==> config.mk <==
export PLATFORM = asap7
export DESIGN_NAME = qa_drv_hc_fifo_from_host_flat
export DESIGN_NICKNAME = d
export VERILOG_FILES = /design/src/rtl/qa_drv_hc_fifo_from_host_pkg.sv /design/src/rtl/qa_drv_hc_fifo_from_host_if.sv /design/src/rtl/qa_drv_hc_fifo_from_host_rob.sv /design/src/rtl/qa_drv_hc_fifo_from_host.sv /design/src/flat_wrapper.sv
export SDC_FILE = /design/constraint.sdc
export NUM_CORES = 2
export LEC_CHECK = 0
export ABC_AREA = 0
export BUFFER_PORTS_ARGS = -buffer_cell BUFx2_ASAP7_75t_R
export CORE_MARGIN = 1
export CORE_UTILIZATION = 30
export CORNER = BC
export CTS_CLUSTER_SIZE = 12
export DETAILED_ROUTE_END_ITERATION = 12
export HOLD_SLACK_MARGIN = 15.0
export PLACE_DENSITY = 0.47
export RECOVER_POWER = 50
export SYNTH_ARGS = -nofsm -noshare
export SYNTH_HDL_FRONTEND = slang
export SYNTH_SLANG_ARGS = --single-unit
==> constraint.sdc <==
# times in ps, capacitances in fF
create_clock -name clk -period 540 [get_ports clk]
set_input_delay 54 -clock clk [delete_from_list [all_inputs] [get_ports clk]]
set_output_delay 54 -clock clk [all_outputs]
set_load 1 [all_outputs]
==> src/rtl/qa_drv_hc_fifo_from_host_pkg.sv <==
// ============================================================================
// Module : qa_drv_hc_fifo_from_host_pkg
// Brief  : Shared host-channel types for the host-to-FPGA ring reader.
// Rev    : 1.0  initial release
// ============================================================================
`default_nettype none

package qa_drv_hc_fifo_from_host_pkg;

    localparam int N_IDX_BITS       = 13;
    localparam int N_SLOT_BITS      = 3;
    localparam int CCI_CLDATA_WIDTH = 512;
    localparam int CCI_MDATA_WIDTH  = 16;
    localparam int CCI_CLADDR_WIDTH = 32;

    typedef logic [N_IDX_BITS-1:0]       t_FIFO_FROM_HOST_IDX;
    typedef logic [N_SLOT_BITS-1:0]      t_FROM_HOST_SLOT;
    typedef logic [CCI_CLDATA_WIDTH-1:0] t_cci_cldata;
    typedef logic [CCI_MDATA_WIDTH-1:0]  t_cci_mdata;
    typedef logic [CCI_CLADDR_WIDTH-1:0] t_cci_claddr;

    // Upper mdata bits identify this client; the low N_SLOT_BITS carry the slot.
    localparam t_cci_mdata MDATA_FROM_HOST_TAG = 16'h4000;

    typedef enum logic [3:0] {
        eREQ_WRLINE_I = 4'h1,
        eREQ_RDLINE_S = 4'h4
    } t_cci_req;

    typedef struct packed {
        t_cci_req    req_type;
        t_cci_claddr address;
        t_cci_mdata  mdata;
    } t_cci_ReqMemHdr;

    typedef struct packed {
        t_cci_mdata mdata;
    } t_cci_RspMemHdr;

    typedef struct packed {
        logic           rdValid;
        t_cci_RspMemHdr hdr;
        t_cci_cldata    data;
    } t_if_cci_c0_Rx;

    typedef struct packed {
        logic        afu_en;
        t_cci_claddr afu_read_frame;
    } t_CSR_AFU_STATE;

    typedef struct packed {
        logic           request;
        t_cci_ReqMemHdr readHeader;
    } t_FRAME_ARB_READ;

    typedef struct packed {
        logic request;
    } t_FRAME_ARB_WRITE;

    typedef struct packed {
        t_FRAME_ARB_READ  read;
        t_FRAME_ARB_WRITE write;
    } t_FRAME_ARB;

    typedef struct packed {
        logic readerGrant;
    } t_CHANNEL_GRANT_ARB;

    typedef struct packed {
        t_FIFO_FROM_HOST_IDX newestWriteIdx;
    } t_TO_FIFO_FROM_HOST;

    typedef struct packed {
        t_FIFO_FROM_HOST_IDX oldestReadIdx;
    } t_FROM_FIFO_FROM_HOST;

    function automatic logic is_from_host_tag(input t_cci_mdata m);
        return m[CCI_MDATA_WIDTH-1:N_SLOT_BITS] ==
               MDATA_FROM_HOST_TAG[CCI_MDATA_WIDTH-1:N_SLOT_BITS];
    endfunction

endpackage

`default_nettype wire

==> src/rtl/qa_drv_hc_fifo_from_host_if.sv <==
// ============================================================================
// Module : qa_drv_hc_fifo_from_host_if
// Brief  : LEAP-facing receive port (head line, valid, consume).
// Rev    : 1.0  initial release
// ============================================================================
`default_nettype none

interface qa_drv_hc_fifo_from_host_if;
    import qa_drv_hc_fifo_from_host_pkg::*;

    t_cci_cldata rx_data;
    logic        rx_rdy;
    logic        rx_enable;

    modport master (output rx_data, output rx_rdy, input  rx_enable);
    modport slave  (input  rx_data, input  rx_rdy, output rx_enable);
endinterface

`default_nettype wire

==> src/rtl/qa_drv_hc_fifo_from_host_rob.sv <==
// ============================================================================
// Module : qa_drv_hc_fifo_from_host_rob
// Brief  : Reorder buffer; slots allocated in order, filled in any order,
//          released in order from the head.
// Rev    : 1.0  initial release
// ============================================================================
`default_nettype none

module qa_drv_hc_fifo_from_host_rob #(
    parameter int SLOT_BITS  = 3,
    parameter int DATA_WIDTH = 512
) (
    input  wire logic                  clk,
    input  wire logic                  reset_n,
    input  wire logic                  i_alloc,
    output logic [SLOT_BITS-1:0]       o_alloc_slot,
    output logic                       o_not_full,
    input  wire logic                  i_fill,
    input  wire logic [SLOT_BITS-1:0]  i_fill_slot,
    input  wire logic [DATA_WIDTH-1:0] i_fill_data,
    input  wire logic                  i_deq,
    output logic                       o_head_valid,
    output logic [DATA_WIDTH-1:0]      o_head_data
);
    localparam int N_SLOTS = 1 << SLOT_BITS;

    logic [SLOT_BITS-1:0]  r_tail;
    logic [SLOT_BITS-1:0]  r_head;
    logic [N_SLOTS-1:0]    r_pending;
    logic [N_SLOTS-1:0]    r_valid;
    logic [DATA_WIDTH-1:0] r_data [N_SLOTS];
    logic                  w_fill_ok;

    // Fills to slots that were never requested (e.g. stale after reset) are dropped.
    assign w_fill_ok = i_fill && r_pending[i_fill_slot];

    always_ff @(posedge clk) begin
        if (!reset_n) begin
            r_tail    <= '0;
            r_head    <= '0;
            r_pending <= '0;
            r_valid   <= '0;
        end else begin
            if (i_alloc) begin
                r_pending[r_tail] <= 1'b1;
                r_tail            <= r_tail + SLOT_BITS'(1);
            end
            if (w_fill_ok) begin
                r_pending[i_fill_slot] <= 1'b0;
                r_valid[i_fill_slot]   <= 1'b1;
            end
            if (i_deq) begin
                r_valid[r_head] <= 1'b0;
                r_head          <= r_head + SLOT_BITS'(1);
            end
        end
    end

    always_ff @(posedge clk) begin
        if (w_fill_ok) begin
            r_data[i_fill_slot] <= i_fill_data;
        end
    end

    // Slots are used in ring order, so the tail being busy means every slot is.
    assign o_alloc_slot = r_tail;
    assign o_not_full   = !(r_pending[r_tail] || r_valid[r_tail]);
    assign o_head_valid = r_valid[r_head];
    assign o_head_data  = r_data[r_head];

endmodule

`default_nettype wire

==> src/rtl/qa_drv_hc_fifo_from_host.sv <==
// ============================================================================
// Module : qa_drv_hc_fifo_from_host
// Brief  : Host-to-FPGA ring reader: issues CCI line reads, reorders the
//          responses and delivers lines in ring order. Optional macro
//          QA_HC_FROM_HOST_PTR_BATCH_EN batches consumer-index publishing.
// Rev    : 1.0  initial release
// ============================================================================
`default_nettype none

module qa_drv_hc_fifo_from_host
    import qa_drv_hc_fifo_from_host_pkg::*;
(
    input  wire logic                  clk,
    input  wire logic                  reset_n,
    input  wire t_if_cci_c0_Rx         rx0,
    input  wire t_CSR_AFU_STATE        csr,
    output t_FRAME_ARB                 frame_reader,
    input  wire t_CHANNEL_GRANT_ARB    read_grant,
    input  wire t_TO_FIFO_FROM_HOST    status_to_fifo_from_host,
    output t_FROM_FIFO_FROM_HOST       fifo_from_host_to_status,
    qa_drv_hc_fifo_from_host_if.master rx
);

    t_FIFO_FROM_HOST_IDX r_req_idx;
    t_FIFO_FROM_HOST_IDX r_cons_idx;
    t_FIFO_FROM_HOST_IDX r_oldest;
    t_FROM_HOST_SLOT     w_tail;
    logic                w_not_full;
    logic                w_request;
    logic                w_alloc;
    logic                w_fill;
    logic                w_deq;
    logic                w_head_valid;
    t_cci_cldata         w_head_data;

    assign w_request = csr.afu_en &&
                       (r_req_idx != status_to_fifo_from_host.newestWriteIdx) &&
                       w_not_full;
    assign w_alloc   = w_request && read_grant.readerGrant;
    assign w_fill    = rx0.rdValid && is_from_host_tag(rx0.hdr.mdata);
    assign w_deq     = rx.rx_enable && w_head_valid;

    always_comb begin
        frame_reader                             = '0;
        frame_reader.read.request                = w_request;
        frame_reader.read.readHeader.req_type    = eREQ_RDLINE_S;
        frame_reader.read.readHeader.address     = csr.afu_read_frame + t_cci_claddr'(r_req_idx);
        frame_reader.read.readHeader.mdata       = MDATA_FROM_HOST_TAG | t_cci_mdata'(w_tail);
        frame_reader.write.request               = 1'b0;
    end

    always_ff @(posedge clk) begin
        if (!reset_n) begin
            r_req_idx  <= '0;
            r_cons_idx <= '0;
        end else begin
            if (w_alloc) begin
                r_req_idx <= r_req_idx + t_FIFO_FROM_HOST_IDX'(1);
            end
            if (w_deq) begin
                r_cons_idx <= r_cons_idx + t_FIFO_FROM_HOST_IDX'(1);
            end
        end
    end

    qa_drv_hc_fifo_from_host_rob #(
        .SLOT_BITS  (N_SLOT_BITS),
        .DATA_WIDTH (CCI_CLDATA_WIDTH)
    ) u_rob (
        .clk          (clk),
        .reset_n      (reset_n),
        .i_alloc      (w_alloc),
        .o_alloc_slot (w_tail),
        .o_not_full   (w_not_full),
        .i_fill       (w_fill),
        .i_fill_slot  (rx0.hdr.mdata[N_SLOT_BITS-1:0]),
        .i_fill_data  (rx0.data),
        .i_deq        (w_deq),
        .o_head_valid (w_head_valid),
        .o_head_data  (w_head_data)
    );

`ifdef QA_HC_FROM_HOST_PTR_BATCH_EN
    localparam int IDLE_LIMIT = 16;

    logic [3:0] r_idle_cnt;
    logic       w_quarter;
    logic       w_idle_pub;
    logic       w_publish;

    // Publish on each quarter-ring crossing, or once the consumer has gone quiet.
    assign w_quarter  = r_cons_idx[N_IDX_BITS-2] != r_oldest[N_IDX_BITS-2];
    assign w_idle_pub = !w_deq && (r_idle_cnt == 4'(IDLE_LIMIT-1)) && (r_cons_idx != r_oldest);
    assign w_publish  = w_quarter || w_idle_pub;

    always_ff @(posedge clk) begin
        if (!reset_n) begin
            r_oldest   <= '0;
            r_idle_cnt <= '0;
        end else if (w_publish) begin
            r_oldest   <= r_cons_idx;
            r_idle_cnt <= '0;
        end else if (w_deq) begin
            r_idle_cnt <= '0;
        end else if (r_idle_cnt != 4'(IDLE_LIMIT-1)) begin
            r_idle_cnt <= r_idle_cnt + 4'd1;
        end
    end
`else
    always_ff @(posedge clk) begin
        if (!reset_n) begin
            r_oldest <= '0;
        end else begin
            r_oldest <= r_cons_idx;
        end
    end
`endif

    assign fifo_from_host_to_status.oldestReadIdx = r_oldest;
    assign rx.rx_rdy  = w_head_valid;
    assign rx.rx_data = w_head_data;

endmodule

`default_nettype wire

==> src/flat_wrapper.sv <==
// flat-port wrapper written by rule: the top's interface ports become plain ports
module qa_drv_hc_fifo_from_host_flat import qa_drv_hc_fifo_from_host_pkg::*;
  (clk, reset_n, rx0, csr, frame_reader, read_grant, status_to_fifo_from_host, fifo_from_host_to_status, rx_rx_data, rx_rx_rdy, rx_rx_enable);
  qa_drv_hc_fifo_from_host_if rx_i ();
  input  wire logic clk;
  input  wire logic reset_n;
  input  wire t_if_cci_c0_Rx rx0;
  input  wire t_CSR_AFU_STATE csr;
  output t_FRAME_ARB frame_reader;
  input  wire t_CHANNEL_GRANT_ARB read_grant;
  input  wire t_TO_FIFO_FROM_HOST status_to_fifo_from_host;
  output t_FROM_FIFO_FROM_HOST fifo_from_host_to_status;
  output wire logic [$bits(rx_i.rx_data)-1:0] rx_rx_data;
  output wire logic [$bits(rx_i.rx_rdy)-1:0] rx_rx_rdy;
  input wire logic [$bits(rx_i.rx_enable)-1:0] rx_rx_enable;
  assign rx_rx_data = rx_i.rx_data;
  assign rx_rx_rdy = rx_i.rx_rdy;
  assign rx_i.rx_enable = rx_rx_enable;
  qa_drv_hc_fifo_from_host u_core (.clk(clk), .reset_n(reset_n), .rx0(rx0), .csr(csr), .frame_reader(frame_reader), .read_grant(read_grant), .status_to_fifo_from_host(status_to_fifo_from_host), .fifo_from_host_to_status(fifo_from_host_to_status), .rx(rx_i));
endmodule
# After elaboration in Yosys (flattened, before gate mapping)
# Memory sizes are Yosys's and may differ from the RTL's. A register that Yosys moved wholly into a read port is not among the register bits.
# Index checks and enable logic that the tools add are counted.
[totals] ff_bits=61 mem_bits_rw=4096 output_inout_bits=580 word_cells=62 n_memories=1
[memory_table] name="u_core.u_rob.r_data" depth=8 word_bits=512 rd=1 rd_clocked_by_memory_dff=1 wr=1 line="qa_drv_hc_fifo_from_host_rob.sv:31" text="logic [DATA_WIDTH-1:0] r_data [N_SLOTS];"
[classes] addsub=5 n_lt_le_gt_ge=6 n_eq_ne=2 n_mux=24 n_bitwise=6 n_reduce_logical=11
[op_table] cell="$mux 8" n=6
[op_table] cell="$add 32x13->32" n=1
[op_table] cell="$add 13x1->13 const B" n=2
[op_table] cell="$and 8x8->8" n=2
[op_table] cell="$not 8->8" n=2
[op_table] cell="$or 8x8->8" n=2
[op_table] cell="$eq 13x12->1 const B" n=1
[op_table] cell="$ne 13x13->1" n=1
[op_table] cell="$bmux 1 s3" n=4
[op_table] cell="$lt 3x4->1 const B" n=3
[op_table] cell="$demux 1 s3" n=3
[op_table] cell="$ge 3x1->1 const B" n=3
[op_table] cell="$logic_and 1x1->1" n=9
[op_table] cell="$mux 1" n=9
[op_table] cell="$add 3x1->3 const B" n=2
[op_table] cell="$mux 3" n=2
[op_table] cell="$logic_not 1->1" n=1
[op_table] cell="$logic_or 1x1->1" n=1

# Logic depth before layout (Yosys ltp)
[logic_depth] word_depth=10 mapped_depth=12 mapped_depth_nobuf=11

# Cells and area by module
# From an unflattened synthesis, not the netlist that was laid out.
[hier_totals] cells_unflattened=24197 area_unflattened_um2=3178.702
[modules_own_cells] module="qa_drv_hc_fifo_from_host_rob" instances=1 cells_per_inst=23829 area_each_um2=3133.971 seq_area_each_um2=1201.684
[modules_own_cells] module="qa_drv_hc_fifo_from_host" instances=1 cells_per_inst=368 area_each_um2=44.731 seq_area_each_um2=11.372

# Least setup slack after synthesis
# Ideal clock, no wire load.
[synth_timing] kind="reg2out" start="register u_core.r_req_idx[0]" end="output frame_reader[45] in the netlist's numbering" arrival_ps=260.5 setup_slack_ps=225.5 path_stages_with_launch=13 cell_sequence="DFFHQNx1 > BUFx2 > INVx1 > AND2x2 > FAx1 > INVx1 > MAJx2 > AO211x2 > AO31x2 > AO221x1 > AO21x1 > AND4x1 > XOR2x2"
[synth_rtl] element="start, declared" line="qa_drv_hc_fifo_from_host.sv:24" text="t_FIFO_FROM_HOST_IDX r_req_idx;"
[synth_rtl] element="start signal, assigned" line="qa_drv_hc_fifo_from_host.sv:58" text="r_req_idx <= r_req_idx + t_FIFO_FROM_HOST_IDX'(1);"
[synth_rtl] element="end, declared" line="flat_wrapper.sv:9" text="output t_FRAME_ARB frame_reader;"

==> impl_results.md <==
* GP Congestion at 0.5612
* Largest net degree at the start of global routing at 110
* Post-DP HPWL at 51.22 mm
* Global-route wire length before repair at approximately 120 mm
* Initial drt markers at between 3000 and 4000
* Core box area at ~0.0093 mm2
* Longest Clk Path Bufs at 5
* Post-Layout Cell Count at around 30000
* Worst hold start: rx0[404]
* Synth Cell Area at 0.002794 mm2
* Post-Syn Instances at between 20000 and 25000
* Outcome: finished with violations
* Period Utilization, post-route at 99.53%
* Clock transition at path regs at approximately 10 ps
* Crit-path leading delay family: buffers and inverters
* Fin nets at 29210
* Routed wire per std cell at 2.751 um
* DRC viols at 0
* Initial Utilization at 30.05%
* Area Growth Syn to Fin at 25.36%
* Finish-stage setup viols at 0
* Final worst slack at 2.539 ps
* Vias in the first global route at about 190k
* Placement Setup Slack at 89.53 ps
* Post-synth top cells: 5672 x NAND2x1, 4617 x OA21x2, 4160 x DFFHQNx1
* Crit Path Max Fanout at 109
* Required @ worst endpoint at between 400 and 500 ps
* Routed wire length at about 80 mm
* Maximum clock rate at 1861 MHz
* Multi-input logic area at 0.001377 mm2
* Slew margin rel. at -5.096%
* Failing checks: max-capacitance violations, max-slew violations
* Root Driver: BUFx24
* Final core occ at a little under two fifths
* Clock Sinks at 4160
* Main area contributors after synthesis: DFFHQNx1 43%, NAND2x1 18%, OA21x2 17%, OA211x2 6.5%, BUFx2 3.8%
* Top FF cell, synth: DFFHQNx1
* Register area share after synthesis at between 40% and 50%
* Die H at 98.50 um
* CP Capture Type: primary output
* Rows at ~360
* Grt total ovfl at 0
* IO Count at between 1000 and 1500
* N_diodes at 0
* Slowest-stage cell, CP: OA211x2
* Worst Max-Slew Pin Slew at roughly 340 ps
* MaxCap Viol Count at 1
* Distinct cell type count after synthesis at 40
* Number of filler cells placed in the layout at between 40000 and 50000
* Peak VDD IR at about 5500 uV
* Synth warnings at 1
* Ys async rst share at 0%
* Cell Chain, Critical Path: BUFx3, BUFx6f, BUFx10, OA211x2, OR3x1, OA21x2, BUFx2
* H-tree depth at 5
* Cell Pwr Density at 7878 mW/mm2
* Worst r2r src: u_core.u_rob.r_pending[6]$_SDFF_PN0_
* Share of the synthesized area in the top cell type at between 40% and 50%
* Syn_area_per_cell at about 0.13 um2
* Share of layout cells above drive strength 1 at between 50 and 60%
* GRT Overall Usage at approximately a tenth
* Most common cell in the netlist: NAND2x1
* Hold Crit Class: input port to flip-flop
* Cell type with the highest aggregate area in the netlist: DFFHQNx1
* Total power at approximately 28 mW
* Setup crit start kind: flip-flop
* Initial DRT Pass Iterations at 6
* Cells after DPL at about 23000
* Design area at between 0.003 and 0.004 mm2
* Sequential cell area at between 0.001 and 0.0015 mm2
* Final min period at approximately 540 ps
* Latest clock arrival within the worst-skew pair at 143 ps
* Crit path largest cell delay at 64 ps
* CTS Buf Count at 400
* Vias post-DR at 220900
* Leakage at approximately 2800 nW
* Worst path arrival time at approximately 480 ps
* Yosys reg bits at between 4000 and 5000
* Via/cell ratio at 7.386
* Setup TNS at 0 ps
* Placed inst area at between 0.002 and 0.003 mm2
* WHS at about 32 ps
* Slew Viols, Final at 15
* Post-route ant nets at 0
* Bufs and invs on worst path at 4
* PortBufs at 1140
* Full die area at about 0.0097 mm2
* Crit Path Class: flip-flop to primary output
* Die W at between 90 and 100 um
* Hold Fails Final Rpt at 0
* Worst Skew at roughly 19 ps
* CTS tree: built
-- sequential cells by signal, summed over array words and instances, names as in the netlist, named ones only --
name and cells:
u_core.fifo_from_host_to_status 13, u_core.r_cons_idx 13, u_core.r_req_idx 13, u_core.u_rob.o_alloc_slot 3, u_core.u_rob.r_data 4096, u_core.u_rob.r_head 3, u_core.u_rob.r_pending 8, u_core.u_rob.r_valid 8
-- per-layer routing --
| layer | routed length, um | track usage, % |
|---|---|---|
| M7 | 0 | 0 |
| M6 | 0 | 0 |
| M5 | 1565 | 1.506 |
| M4 | 6313 | 2.827 |
| M3 | 38710 | 19.12 |
| M2 | 35660 | 23.91 |
-- placed cells by master, fill, tap and decap left out, drive strengths merged, types with 2 or more instances in the layout --
cell / Yosys / layout
OA211: 1556 / 1556
NAND2: 5672 / 5672
TIEHI: 1 / 2
INV: 1603 / 1612
AO221: 2 / 2
DFFHQN: 4160 / 4160
NAND3: 3 / 3
OR5: 9 / 9
OA21: 4617 / 4617
XOR2: 14 / 14
AO32: 2 / 2
OR4: 17 / 17
OR2: 525 / 525
AND3: 39 / 39
AND4: 9 / 9
AO22: 5 / 5
OR3: 536 / 536
AOI21: 9 / 9
AND2: 50 / 50
OAI22: 3 / 3
XNOR2: 52 / 52
AO21: 522 / 522
CKINVDC: 0 / 3
AOI221: 3 / 3
TIELO: 1 / 16
MAJ: 6 / 6
NOR2: 10 / 10
BUF: 1751 / 8669
OAI21: 520 / 520
-- worst register-to-register path, stage delays in order (launching register included) --
cell and delay (ps):
DFFHQNx1 47, NAND2x1 8, OA211x2 25, AO222x2 32
AOI21x1 20, OR3x1 16, BUFx2 16, OR2x2 64
BUFx3 123, OA21x2 121, BUFx2 14
-- cell families (layout without fill, tap and decap cells) --
logic type / count (synthesis) / count (layout) / synth area share [%]
DFF: 4160 / 4160 / 43.42
buffers and inverters: 3354 / 10280 / 7.289
and+or+nand+nor: 6871 / 6871 / 21.55
adders and majority gates: 7 / 7 / 0.03549
other: 2 / 18 / 0.003131
xor gates and xnor gates: 66 / 66 / 0.3789
AOI/OAI and AO/OA: 7245 / 7245 / 27.33
-- power by group --
group / internal (mW) / leakage, nW / total [mW] / switching (mW)
logic: 0.744 / 2070 / 1.22 / 0.476
clock network: 10.0 / 186 / 14.8 / 4.76
registers: 11.6 / 517 / 11.6 / 0.00176
-- final timing paths --
check,end,slack [ps],depth (start not counted)
setup / recovery,rx_rx_data[39],3,7
hold / removal,u_core.u_rob.r_data[0][404]$_DFFE_PP_,32,9
setup reg to reg,u_core.u_rob.r_data[6][231]$_DFFE_PP_,40,10
hold reg to reg,u_core.fifo_from_host_to_status[4]$_SDFF_PN0_,40,1
-- layout make-up --
type / instances / share of cell area, %
multi-input combinational: 14190 / 39.32
sequential: 4160 / 34.64
timing repair buffer: 8255 / 17.84
clock buffer: 414 / 5.056
inverter: 1603 / 2.013
tap: 1252 / 1.042
clock inverter: 12 / 0.06952
tie: 18 / 0.02248
-- what timing repair did --
action                                  4_1_cts  5_1_grt
endpoints found under the hold margin      4160     1546
resized for setup                           152        2
pin swaps                                    99       17
endpoints found under the setup margin      522       24
hold buffers                               4713     1621
setup buffers                                50        7
cloned                                        7        1
Power figures use the tool's default switching activity.
